<file path="config.mk">
export PLATFORM = ihp-sg13g2
export DESIGN_NAME = decomp_ctrl
export DESIGN_NICKNAME = d
export VERILOG_FILES = /design/src/rtl/decomp_ctrl.sv
export SDC_FILE = /design/constraint.sdc
export NUM_CORES = 1
export LEC_CHECK = 0
export BUFFER_PORTS_ARGS = -buffer_cell sg13g2_buf_4
export CAP_MARGIN = 15
export CORE_MARGIN = 20
export CORE_UTILIZATION = 52
export DETAILED_ROUTE_END_ITERATION = 10
export GPL_TIMING_DRIVEN = 0
export PLACE_DENSITY = 0.82
export SETUP_SLACK_MARGIN = 0.3
export SYNTH_ARGS = -nofsm -noshare
export SYNTH_HDL_FRONTEND = slang
export SYNTH_SLANG_ARGS = --single-unit
</file>
<file path="constraint.sdc">
create_clock -name clk -period 1.4 [get_ports clk]
set_input_delay 0.07 -clock clk [delete_from_list [all_inputs] [get_ports clk]]
set_output_delay 0.07 -clock clk [all_outputs]
set_load 0.01 [all_outputs]
</file>
<file path="src/rtl/decomp_ctrl.sv">
// Decompressor control: passes uncompressed fetch words straight through and
// expands compressed words into a run of token-table entries for the decoder.
module decomp_ctrl #(
  parameter int WIDTH   = 32,
  parameter int TT_AW   = 8,
  parameter int CNT_W   = 3,
  parameter int TAG_BIT = WIDTH - 1
) (
  input  logic             clk,
  input  logic             reset,
  input  logic [WIDTH-1:0] in_word,
  input  logic             in_valid,
  output logic             in_ready,
  output logic             tt_en,
  output logic [TT_AW-1:0] tt_addr,
  input  logic [WIDTH-1:0] tt_data,
  output logic [WIDTH-1:0] out_instr,
  output logic             out_valid,
  input  logic             out_ready,
  output logic             out_compressed,
  output logic             out_last,
  input  logic             flush,
  output logic             err,
  output logic             busy
);

  typedef enum logic [1:0] {
    IDLE,
    READ,
    DATA,
    EMIT
  } state_t;

  state_t state, state_next;

  logic [TT_AW-1:0] addr;
  logic [CNT_W:0]   remaining;
  logic [WIDTH-1:0] hold;

  logic             free;
  logic             accept;
  logic             tag;
  logic [CNT_W:0]   count_in;
  logic [TT_AW-1:0] base_in;
  logic [TT_AW:0]   end_addr;
  logic             range_ok;
  logic             start;
  logic             load_pass;
  logic             load_emit;
  logic             err_set;

  // The output register can take a new instruction when it is empty or being drained.
  assign free     = !out_valid || out_ready;
  assign in_ready = (state == IDLE) && free && !flush;
  assign accept   = in_valid && in_ready;

  assign tag      = in_word[TAG_BIT];
  assign count_in = {1'b0, in_word[TT_AW+CNT_W-1:TT_AW]} + (CNT_W+1)'(1);
  assign base_in  = in_word[TT_AW-1:0];
  // One extra bit catches a run that walks off the end of the table.
  assign end_addr = {1'b0, base_in} + (TT_AW+1)'(count_in) - (TT_AW+1)'(1);
  assign range_ok = !end_addr[TT_AW];

  assign tt_en   = (state == READ);
  assign tt_addr = addr;
  assign busy    = (state != IDLE);

  // NOTE: every signal driven here gets a default first, so no path can leave
  // one unassigned and infer a latch.
  always_comb begin
    state_next = state;
    start      = 1'b0;
    load_pass  = 1'b0;
    load_emit  = 1'b0;
    err_set    = 1'b0;
    unique case (state)
      IDLE: begin
        if (accept) begin
          if (!tag) begin
            load_pass = 1'b1;
          end else if (range_ok) begin
            start      = 1'b1;
            state_next = READ;
          end else begin
            err_set = 1'b1;
          end
        end
      end
      READ: state_next = DATA;
      DATA: state_next = EMIT;
      EMIT: begin
        if (free) begin
          load_emit  = 1'b1;
          state_next = (remaining != '0) ? READ : IDLE;
        end
      end
      default: state_next = IDLE;
    endcase
    // Abort beats everything; accept is already blocked through in_ready.
    if (flush) begin
      state_next = IDLE;
      load_emit  = 1'b0;
    end
  end

  // NOTE: sequential state uses non-blocking assignments so every register
  // samples the pre-edge values regardless of statement order.
  always_ff @(posedge clk or negedge reset) begin
    if (!reset) begin
      state          <= IDLE;
      addr           <= '0;
      remaining      <= '0;
      // NOTE: hold is a single word register, not a memory, so it is cleared
      // with the rest of the state.
      hold           <= '0;
      out_instr      <= '0;
      out_valid      <= 1'b0;
      out_compressed <= 1'b0;
      out_last       <= 1'b0;
      err            <= 1'b0;
    end else begin
      state <= state_next;
      err   <= err_set;

      if (flush) begin
        remaining <= '0;
      end else if (start) begin
        addr      <= base_in;
        remaining <= count_in;
      end else if (state == DATA) begin
        hold      <= tt_data;
        addr      <= addr + TT_AW'(1);
        remaining <= remaining - (CNT_W+1)'(1);
      end

      if (flush) begin
        out_valid <= 1'b0;
      end else if (load_pass) begin
        out_instr      <= in_word;
        out_valid      <= 1'b1;
        out_compressed <= 1'b0;
        out_last       <= 1'b1;
      end else if (load_emit) begin
        out_instr      <= hold;
        out_valid      <= 1'b1;
        out_compressed <= 1'b1;
        out_last       <= (remaining == '0);
      end else if (out_ready) begin
        out_valid <= 1'b0;
      end
    end
  end

endmodule

</file>
==> impl_metrics.py, run 1 <==
metrics = {
    "synthesis": {
        "ys_ff_latch": 82,
        "synth_area_leaders": "dfrbpq_1, mux2_1, nand2_1",
        "synthesis.instances": 325,
        "synth-compound-area-share": 0.0937,
        "synth_nets": 394,
        "synth_simple_gate_area_frac": 0.158,
        "muxShareOfSynthArea": 0.0922,
        "ys_warn_count": 1,
        "yosysMostFrequentCell": "dfrbpq_1",
        "synth_comb_area_leader": "simple AND/OR/NAND/NOR gates",
        "yosysSeqAreaShare": 0.619,
        "syn_area_per_cell_sq_um": 20.0,
        "yosys.area.top_type": "dfrbpq_1",
        "synth_commonest_cells": "dfrbpq_1, nand2_1, mux2_1",
        "synth_flop_cell": "dfrbpq_1",
        "synth.distinct_cells": 27,
        "synth_area_sq_mm": 0.00649,
        "synth_top_area_frac": 0.619,
        "synth_xor_area_frac": 0.0112,
    },
    "floorplan": {
        "start_util": 0.551,
        "pin_count": 116,
        "row_count": 28,
        "die_h_um": 152,
        "dieArea_sq_mm": 0.0230,
        "die_w_um": 152,
        "nWellTaps": 0,
        "core_sq_mm": 0.0118,
    },
    "min_path": {
        "holdCritPathClass": "input port to async pin",
    },
    "cts": {
        "clockBufferDepth": 2,
        "numCtsBuffers": 17,
        "clock-sinks": 82,
        "root_buffer": "buf_4",
        "path_clk_slew_ns": 0.04,
        "h-tree-depth": 4,
        "cts_tree": "built",
        "worstSkewPairLatency_ns": 0.35,
    },
    "grt": {
        "grt_max_degree": 17,
        "grt_pass1_wl_um": 31800,
        "antenna_found_initial": 0,
        "grt_use_total": 0.126,
        "grt-ovfl-total": 0,
        "grt_pass1_vias": 4032,
    },
    "detailed_routing": {
        "wl_per_cell_um": 44.6,
        "drtIter0Drc": 725,
        "routed-via-count": 4728,
        "final_antenna_net_count": 0,
        "first_pass_iters": 5,
        "vias_per_cell": 7.42,
        "drc": 0,
        "finalWirelength_um": 28400,
    },
    "cells_and_area": {
        "syn2layout_area_growth_pct": 77.3,
        "num-nets-final": 694,
        "drive_above_1_share": 0.422,
        "postLayoutCellArea_sq_mm": 0.0115,
        "diodes": 0,
        "fillerInstances": 103,
    },
    "timing": {
        "max_freq_mhz": 733,
        "post-route-period-util": 0.974,
        "drv_fanout": 1,
        "setup_viol": 0,
        "period_minus_slack_ns": 1.36,
        "tightest_slew_ns": 0.371,
        "hold_violations": 0,
        "max_slew_margin": 0.852,
        "rsz0062_at_grt": "true",
        "slew_violations": 0,
        "fin_skew_ns": 0.0123,
        "holdWs_ns": 0.0635,
    },
    "critical_path": {
        "crit_family": "simple AND/OR/NAND/NOR gates",
        "crit_fanout": 8,
        "endpoint_kind": "flop",
        "critical_path_required_ns": 1.60,
        "cp-start-kind": "flop",
        "crit_type": "flop to flop",
        "rrSetupSlack_ns": 0.04,
        "critical_path_buf_inv_count": 4,
        "slowest_delay_ns": 0.23,
        "cp_cell_sequence": "nand2b_1, and4_1, buf_2, buf_8, buf_2, buf_8, a22oi_1, nand2_2",
        "cp_slowest_cell": "a22oi_1",
        "r2r_start": "out_valid$_DFFE_PN0P_",
        "crit_arrival_ns": 1.57,
        "r2r-end": "out_instr[5]$_DFFE_PN0P_",
        "ff2ff_path_depth": 8,
    },
    "placed_design": {
        "gp_congestion": 0.541,
        "hpwl_um": 12400,
        "port-buffer-count": 114,
        "place_area_sq_mm": 0.00837,
    },
    "power": {
        "ir_worst_vdd_v": 0.00900,
        "p_total_mw": 7.81,
        "power.density_mw_per_mm2": 678,
        "leakagePower_nw": 198,
    },
    "flow_run": {
        "drv_cap": 0,
    },
    "outcome": {
        "status": "finished, violations left",
        "violations": "max-fanout violations",
    },
}
-- state kept, by name, summed over array words and instances (netlist names) --
signal	count
err	1
hold	32
out_compressed	1
out_instr	32
out_last	1
out_valid	1
remaining	4
state	2
tt_addr	8
-- final cells by class --
class                   instances  area [sq um]  share of cell area
clock buffers                  17           392              0.0340
multi-input cells             220          2620               0.227
repair buffers                281          4080               0.354
plain buffers                  17           296              0.0257
flip-flops and latches         82          4020               0.349
clock inverters                14          76.2             0.00662
inverters                       6          32.7             0.00284
-- layout by cell type, fill, tap and decap left out, types with 8 or more instances in the layout --
cell type / Yosys / routed
buf_2: 8 / 20
a22oi_1: 32 / 32
mux2_1: 33 / 33
buf_16: 0 / 9
buf_8: 0 / 41
nand2_1: 71 / 11
buf_4: 0 / 117
nor2_1: 14 / 10
inv_1: 6 / 20
dlygate4sd3_1: 0 / 64
nor3_2: 0 / 8
dfrbpq_1: 82 / 79
nand3_1: 8 / 8
buf_1: 9 / 64
nand2_2: 0 / 60
o21ai_1: 13 / 13
-- kinds of logic (layout without fill, tap and decap cells) --
family	Yosys count	count (layout)
multiplexers	33	33
flip-flops	82	82
XOR/XNOR	5	5
AND/OR/NAND/NOR	125	125
AO/OA/AOI/OAI	57	57
buffers and inverters	23	335
-- power breakdown --
group | switching [mW] | internal [mW]
Clock | 0.752 | 0.894
Combinational | 0.724 | 0.952
Sequential | 0.411 | 4.07
Total | 1.89 | 5.92
-- routing by layer --
layer   global-route usage  routed length, um  vias to the layer above
Metal5                   0                 52                        -
Metal4              0.0107               4420                       18
Metal3               0.153               9710                      555
Metal2               0.368              14200                     2309
Metal1                   -                  -                     1846
-- how the worst max path moves through the flow --
stage | from | end | slack [ns] | cells past startpoint
after floorplan | state[0]$_DFFE_PN0P_ | state[0]$_DFFE_PN0P_ | 0.32 | 6
after global placement | state[0]$_DFFE_PN0P_ | out_instr[5]$_DFFE_PN0P_ | 0.03 | 6
after detailed placement | flush | out_instr[2]$_DFFE_PN0P_ | -0.36 | 12
after CTS | state[1]$_DFFE_PN0P_ | out_instr[28]$_DFFE_PN0P_ | 0.25 | 10
after global routing | out_valid$_DFFE_PN0P_ | out_instr[5]$_DFFE_PN0P_ | -0.10 | 8
final | out_valid$_DFFE_PN0P_ | out_instr[5]$_DFFE_PN0P_ | 0.04 | 8
-- metrics by stage --
step	cells	utilization	worst slack, ns	setup TNS [ns]
after CTS	600	0.896	0.253	0
after global placement	439	0.691	0.0307	0
after detailed placement	470	0.710	-0.356	-9.68
after floorplan	325	-	0.319	0
final	637	0.977	0.0366	0
after global routing	637	0.977	-0.101	-0.101
-- repair_timing --
action / 4_1_cts / 5_1_grt
endpoints found under the setup margin: 79 / 72
setup buffers: 35 / 37
gates resized for setup: 83 / 98
hold endpoints to repair: 74 / 0
hold buffers: 64 / 0
pin swaps: 11 / 28
No activity file was read; power rests on OpenSTA's default activity.
==> run 2: changes to the inputs <==
==> constraint.sdc (replaced) <==
create_clock -name clk -period 1.3 [get_ports clk]
set_input_delay 0.065 -clock clk [delete_from_list [all_inputs] [get_ports clk]]
set_output_delay 0.065 -clock clk [all_outputs]
set_load 0.01 [all_outputs]
==> run 2 against run 1 <==
Net effect: the run ends with max-fanout violations, negative setup slack unresolved; maximum frequency shrank 11%; die area unchanged; clock power grew 8%; sequential share of layout area about the same; routed wire length grew 1.7%; combinational power is 5% higher; utilization increased by 0.062 points; register-to-register slack worse by 0.27 ns; power rose by 7.4%; hold slack got worse by 0.017 ns; sequential power increased by 7.8%; cell count fell by 2.0%; largest power group unchanged; highest routed layer unchanged.
==> impl_metrics.py, run 2 (synthesis results as in run 1) <==
metrics = {
    "critical_path": {
        "cp-start-kind": "flop",
        "crit_fanout": 6,
        "endpoint_kind": "flop",
        "cp_slowest_cell": "nand4_1",
        "slowest_delay_ns": 0.29,
        "crit_arrival_ns": 1.73,
        "path_common_cell": "nand4_1",
        "crit_type": "flop to flop",
        "cp_cell_sequence": "nor2_2, nand4_1, buf_4, buf_8, a21oi_2, nand4_1, a21oi_1",
        "critical_path_required_ns": 1.50,
    },
    "power": {
        "power_switching_mw": 2.04,
        "sw_frac_of_total": 0.243,
        "combPwrFrac": 0.209,
        "power.density_mw_per_mm2": 727,
        "p_total_mw": 8.38,
        "ir_worst_vdd_v": 0.00847,
        "leakagePower_nw": 201,
        "p_int_mw": 6.34,
        "seqPwrFrac": 0.577,
        "p_clk_frac": 0.214,
    },
    "floorplan": {
        "die_w_um": 152,
        "pin_count": 116,
        "start_util": 0.551,
        "dieArea_sq_mm": 0.0230,
        "row_count": 28,
        "die_h_um": 152,
        "core_sq_mm": 0.0118,
        "nWellTaps": 0,
    },
    "cts": {
        "root_buffer": "buf_4",
        "clock-sinks": 82,
        "numCtsBuffers": 17,
        "cts_tree": "built",
        "clockBufferDepth": 2,
        "path_clk_slew_ns": 0.04,
        "worstSkewPairLatency_ns": 0.35,
        "h-tree-depth": 4,
    },
    "min_path": {
        "holdCritPathClass": "input port to flop",
    },
    "timing": {
        "holdWs_ns": 0.0468,
        "final.setup.tns_ns": -0.767,
        "max_slew_margin": 0.869,
        "rsz0062_at_grt": "true",
        "setup_viol": 10,
        "fin_skew_ns": 0.00596,
        "slew_violations": 0,
        "max_freq_mhz": 654,
        "hold_violations": 0,
        "post-route-period-util": 1.18,
        "setup_slack_ns": -0.229,
        "period_minus_slack_ns": 1.53,
        "tightest_slew_ns": 0.328,
        "drv_fanout": 1,
    },
    "detailed_routing": {
        "drc": 0,
        "drtIter0Drc": 724,
        "finalWirelength_um": 28900,
        "final_antenna_net_count": 0,
        "first_pass_iters": 5,
        "routed-via-count": 4725,
        "vias_per_cell": 7.57,
        "wl_per_cell_um": 46.3,
    },
    "outcome": {
        "violations": "max-fanout violations, negative setup slack",
        "status": "finished, violations left",
    },
    "flow_run": {
        "drv_cap": 0,
    },
    "placed_design": {
        "place_area_sq_mm": 0.00842,
        "dp.cells": 470,
        "port-buffer-count": 114,
        "gp_congestion": 0.556,
        "hpwl_um": 12400,
    },
    "cells_and_area": {
        "drive_above_1_share": 0.421,
        "syn2layout_area_growth_pct": 77.4,
        "postLayoutCellArea_sq_mm": 0.0115,
        "final_cell_mix": "buf_4, dfrbpq_1, dlygate4sd3_1",
        "finalNonFillerCells": 624,
        "diodes": 0,
        "multi_input_area_sq_mm": 0.00260,
        "regArea_sq_mm": 0.00402,
        "fillerInstances": 99,
        "num-nets-final": 681,
        "final_common_cell": "buf_4",
    },
    "grt": {
        "grt_use_total": 0.126,
        "grt_max_degree": 17,
        "grt-ovfl-total": 0,
        "grt_pass1_vias": 3971,
        "antenna_found_initial": 0,
        "grt_pass1_wl_um": 31700,
    },
}
run 2: cell count changes in the layout (fill, tap and decap cells not counted), moves of 3 or more:
cell,before,now
nand2_2,60,52
buf_8,41,44
buf_2,20,12
nand2_1,11,19
buf_1,64,52
buf_4,117,120
run 2: final cells by class:
type                       instances  area share
buffer                            17      0.0328
clock buffer                      17      0.0340
clock inverter                    14     0.00661
inverter                           6     0.00283
multi-input combinational        220       0.225
sequential                        82       0.349
timing repair buffer             268       0.349
run 2: critical path: cells and delay by family (launching register included):
family / cells / cell delay, ns
buffers and inverters: 2 / 0.21
AND/OR/NAND/NOR: 3 / 0.63
AO/OA/AOI/OAI: 2 / 0.33
flip-flops: 1 / 0.21
run 2: through the flow:
step            util  setup WS [ns]
2_1_floorplan      -          0.299
3_3_place_gp   0.695       -0.00865
3_5_place_dp   0.714         -0.473
4_1_cts        0.904          0.150
5_1_grt        0.978         -0.240
6_report       0.978         -0.229
run 2: per-layer routing:
metal	wire, um	track usage
Metal5	229	0
Metal3	9910	0.160
Metal4	5120	0.0199
Metal2	13600	0.350
run 2: what timing repair did:
action,in CTS,in global routing
hold buffers,63,0
cloned,0,0
pin swaps,22,29
hold endpoints to repair,75,0
setup endpoints to repair,81,89
setup buffers,25,35
resized for setup,102,72
run 2: path summary, 6_finish.rpt:
| kind | from | end | slack (ns) | depth (start not counted) |
|---|---|---|---|---|
| max in group asynchronous | reset | hold[21]$_DFFE_PN0P_ | 0.37 | 5 |
| setup reg to reg | state[0]$_DFFE_PN0P_ | remaining[3]$_DFFE_PN0P_ | -0.23 | 7 |
| min in group asynchronous | reset | tt_addr[7]$_DFFE_PN0P_ | 0.12 | 2 |
| setup / recovery | state[0]$_DFFE_PN0P_ | remaining[3]$_DFFE_PN0P_ | -0.23 | 7 |
| hold / removal | flush | remaining[0]$_DFFE_PN0P_ | 0.05 | 3 |
| hold reg to reg | out_instr[17]$_DFFE_PN0P_ | out_instr[17]$_DFFE_PN0P_ | 0.30 | 2 |
run 2: power by group through the flow:
stage | Combinational, mW | Clock [mW] | Sequential, mW
after floorplan | 0.476 | 0 | 4.68
after global placement | 1.14 | 0 | 4.67
after detailed placement | 1.21 | 0 | 4.71
after CTS | 1.44 | 1.67 | 4.70
after global routing | 1.83 | 1.87 | 4.86
final | 1.76 | 1.79 | 4.83
==> run 3: changes to the inputs <==
--- a/config.mk
+++ b/config.mk
@@ -5,13 +5,14 @@
 export SDC_FILE = /design/constraint.sdc
 export NUM_CORES = 1
 export LEC_CHECK = 0
+export ABC_AREA = 1
 export BUFFER_PORTS_ARGS = -buffer_cell sg13g2_buf_4
 export CAP_MARGIN = 15
-export CORE_MARGIN = 20
-export CORE_UTILIZATION = 52
+export CORE_UTILIZATION = 53
 export DETAILED_ROUTE_END_ITERATION = 10
 export GPL_TIMING_DRIVEN = 0
 export PLACE_DENSITY = 0.82
+export REMOVE_ABC_BUFFERS = 1
 export SETUP_SLACK_MARGIN = 0.3
 export SYNTH_ARGS = -nofsm -noshare
 export SYNTH_HDL_FRONTEND = slang
==> run 3 against run 2 <==
Net effect: the flow still finishes with violations (max-fanout violations, negative setup slack); setup slack worse by 0.089 ns; die area down 4.4%; clock power about the same; largest power group unchanged.
==> impl_metrics.py, run 3 <==
metrics = {
    "outcome": {
        "status": "finished, violations left",
        "violations": "max-fanout violations, negative setup slack",
    },
    "detailed_routing": {
        "drc": 0,
        "finalWirelength_um": 28400,
        "drtIter0Drc": 720,
        "wl_per_cell_um": 42.5,
        "routed-via-count": 4815,
        "vias_per_cell": 7.22,
        "final_antenna_net_count": 0,
        "first_pass_iters": 5,
    },
    "timing": {
        "tightest_slew_ns": 0.298,
        "max_freq_mhz": 618,
        "max_slew_margin": 0.881,
        "holdWs_ns": 0.0613,
        "slew_violations": 0,
        "rsz0062_at_grt": "true",
        "period_minus_slack_ns": 1.62,
        "fin_skew_ns": 0.00463,
        "setup_slack_ns": -0.318,
        "hold_violations": 0,
        "setup_viol": 48,
        "post-route-period-util": 1.24,
        "drv_fanout": 1,
    },
    "floorplan": {
        "row_count": 29,
        "start_util": 0.551,
        "die_w_um": 148,
        "pin_count": 116,
        "core_sq_mm": 0.0124,
        "die_h_um": 148,
        "nWellTaps": 0,
        "dieArea_sq_mm": 0.0220,
    },
    "cts": {
        "numCtsBuffers": 17,
        "path_clk_slew_ns": 0.04,
        "cts_tree": "built",
        "clockBufferDepth": 2,
        "clock-sinks": 82,
        "root_buffer": "buf_4",
        "h-tree-depth": 4,
        "worstSkewPairLatency_ns": 0.35,
    },
    "synthesis": {
        "synthesis.instances": 384,
        "synth_area_leaders": "dfrbpq_1, mux2_1, nand2_1",
        "synth_xor_area_frac": 0.0128,
        "synth_flop_cell": "dfrbpq_1",
        "syn_area_per_cell_sq_um": 17.7,
        "synth_top_area_frac": 0.590,
        "synth.distinct_cells": 26,
        "synth_simple_gate_area_frac": 0.154,
        "ys_ff_latch": 82,
        "yosysSeqAreaShare": 0.590,
        "synth_commonest_cells": "dfrbpq_1, nand2_1, inv_1",
        "synth-compound-area-share": 0.109,
        "yosys.area.top_type": "dfrbpq_1",
        "muxShareOfSynthArea": 0.0746,
        "synth_comb_area_leader": "simple AND/OR/NAND/NOR gates",
        "ys_warn_count": 1,
        "yosysMostFrequentCell": "dfrbpq_1",
        "synth_area_sq_mm": 0.00681,
    },
    "power": {
        "ir_worst_vdd_v": 0.0259,
        "p_int_mw": 7.85,
        "sw_frac_of_total": 0.286,
        "power_switching_mw": 3.15,
        "power.density_mw_per_mm2": 944,
        "seqPwrFrac": 0.509,
        "leakagePower_nw": 219,
        "combPwrFrac": 0.328,
        "p_clk_frac": 0.163,
        "p_total_mw": 11.0,
    },
    "min_path": {
        "hold_start": "out_ready",
        "holdCritPathClass": "input port to flop",
        "hold_end": "state[0]$_DFFE_PN0P_",
        "hold_depth": 6,
    },
    "grt": {
        "grt_use_metal2": 0.393,
        "grt_max_degree": 17,
        "antenna_found_initial": 0,
        "grt_use_total": 0.141,
        "use_metal4": 0.0210,
        "grt_pass1_vias": 4202,
        "grt_pass1_wl_um": 33300,
        "grt.metal3_usage": 0.177,
        "busiest_layer": "Metal2",
        "grt-ovfl-total": 0,
    },
    "critical_path": {
        "crit_path_start": "state[0]$_DFFE_PN0P_",
        "r2r_start": "state[0]$_DFFE_PN0P_",
        "r2r-end": "remaining[2]$_DFFE_PN0P_",
        "cp-start-kind": "flop",
        "crit_arrival_ns": 1.55,
        "crit_fanout": 2,
        "crit_type": "flop to output pin",
        "critical_path_required_ns": 1.24,
        "ff2ff_path_depth": 14,
        "endpoint_kind": "output pin",
        "rrSetupSlack_ns": -0.29,
    },
    "cells_and_area": {
        "finalNonFillerCells": 667,
        "num-nets-final": 724,
        "fillerInstances": 185,
        "drive_above_1_share": 0.366,
        "diodes": 0,
        "final_common_cell": "buf_4",
        "final_cell_mix": "buf_4, dfrbpq_1, dlygate4sd3_1",
        "syn2layout_area_growth_pct": 71.1,
    },
    "placed_design": {
        "gp_congestion": 0.556,
        "port-buffer-count": 115,
        "hpwl_um": 12200,
        "dp.cells": 526,
    },
    "flow_run": {
        "drv_cap": 0,
    },
}
-- run 3: cell count changes in the layout (fill, tap and decap cells not counted), sizes merged, moves of 5 or more --
cell / delta
mux2: -5
a21oi: +10
o21ai: +21
nand3: +11
a22oi: -7
buf: -21
nor3: -5
inv: +41
-- run 3: timing repair --
| action | CTS | global route |
|---|---|---|
| hold buffers | 67 | 0 |
| setup buffers | 38 | 5 |
| setup endpoints to repair | 79 | 82 |
| pin swaps | 19 | 18 |
| endpoints found under the hold margin | 73 | 0 |
| resized for setup | 113 | 66 |
-- run 3: cell families after synthesis --
family / after synthesis
DFF: 82
AOI/OAI and AO/OA: 76
muxes: 28
xor gates and xnor gates: 6
buffers and inverters: 63
and+or+nand+nor: 129
-- run 3: worst max-delay path, stage by stage, from the launching register on --
cell	delay, ns
dfrbpq_2	0.20
nor2_2	0.08
nand3_1	0.11
buf_1	0.09
buf_1	0.06
buf_2	0.08
buf_2	0.08
buf_1	0.06
buf_1	0.07
buf_1	0.06
buf_1	0.07
buf_1	0.07
buf_2	0.08
inv_4	0.03
buf_8	0.07
-- run 3: power by group through the flow --
stage,registers (mW),logic [mW],clock network (mW)
detailed placement,5.44,2.35,0
CTS,5.43,2.89,1.65
floorplan,5.43,1.05,0
global placement,5.40,2.24,0
finish,5.60,3.60,1.79
global route,5.67,3.78,1.87
-- run 3: layout make-up --
class,count,area [sq um],area share
timing repair buffer,268,4320,0.371
sequential,82,4020,0.345
multi-input combinational,239,2550,0.219
clock buffer,17,392,0.0336
inverter,47,298,0.0255
clock inverter,14,76.2,0.00654
-- run 3: worst max-delay path by stage --
stage	end	slack, ns
6_report	in_ready	-0.32
5_1_grt	in_ready	-0.42
4_1_cts	in_ready	-0.13
3_5_place_dp	tt_addr[3]$_DFFE_PN0P_	-0.47
3_3_place_gp	out_instr[26]$_DFFE_PN0P_	-1.29
2_1_floorplan	out_instr[0]$_DFFE_PN0P_	-0.44
-- run 3: routing by layer --
metal   vias to the layer above  wire length (um)
Metal2                     2334             13800
Metal4                        7              4520
Metal3                      573             10000
Metal5                        -                31
Metal1                     1901                 -
-- run 3: through the flow --
stage / utilization / setup TNS, ns / area, sq um / setup WS (ns)
after detailed placement: 0.699 / -13.97 / 8650 / -0.467
after CTS: 0.905 / -1.33 / 11200 / -0.132
after floorplan: - / -24.32 / 6660 / -0.440
after global routing: 0.942 / -10.02 / 11700 / -0.417
after global placement: 0.674 / -70.19 / 8330 / -1.29
final: 0.942 / -6.74 / 11700 / -0.318
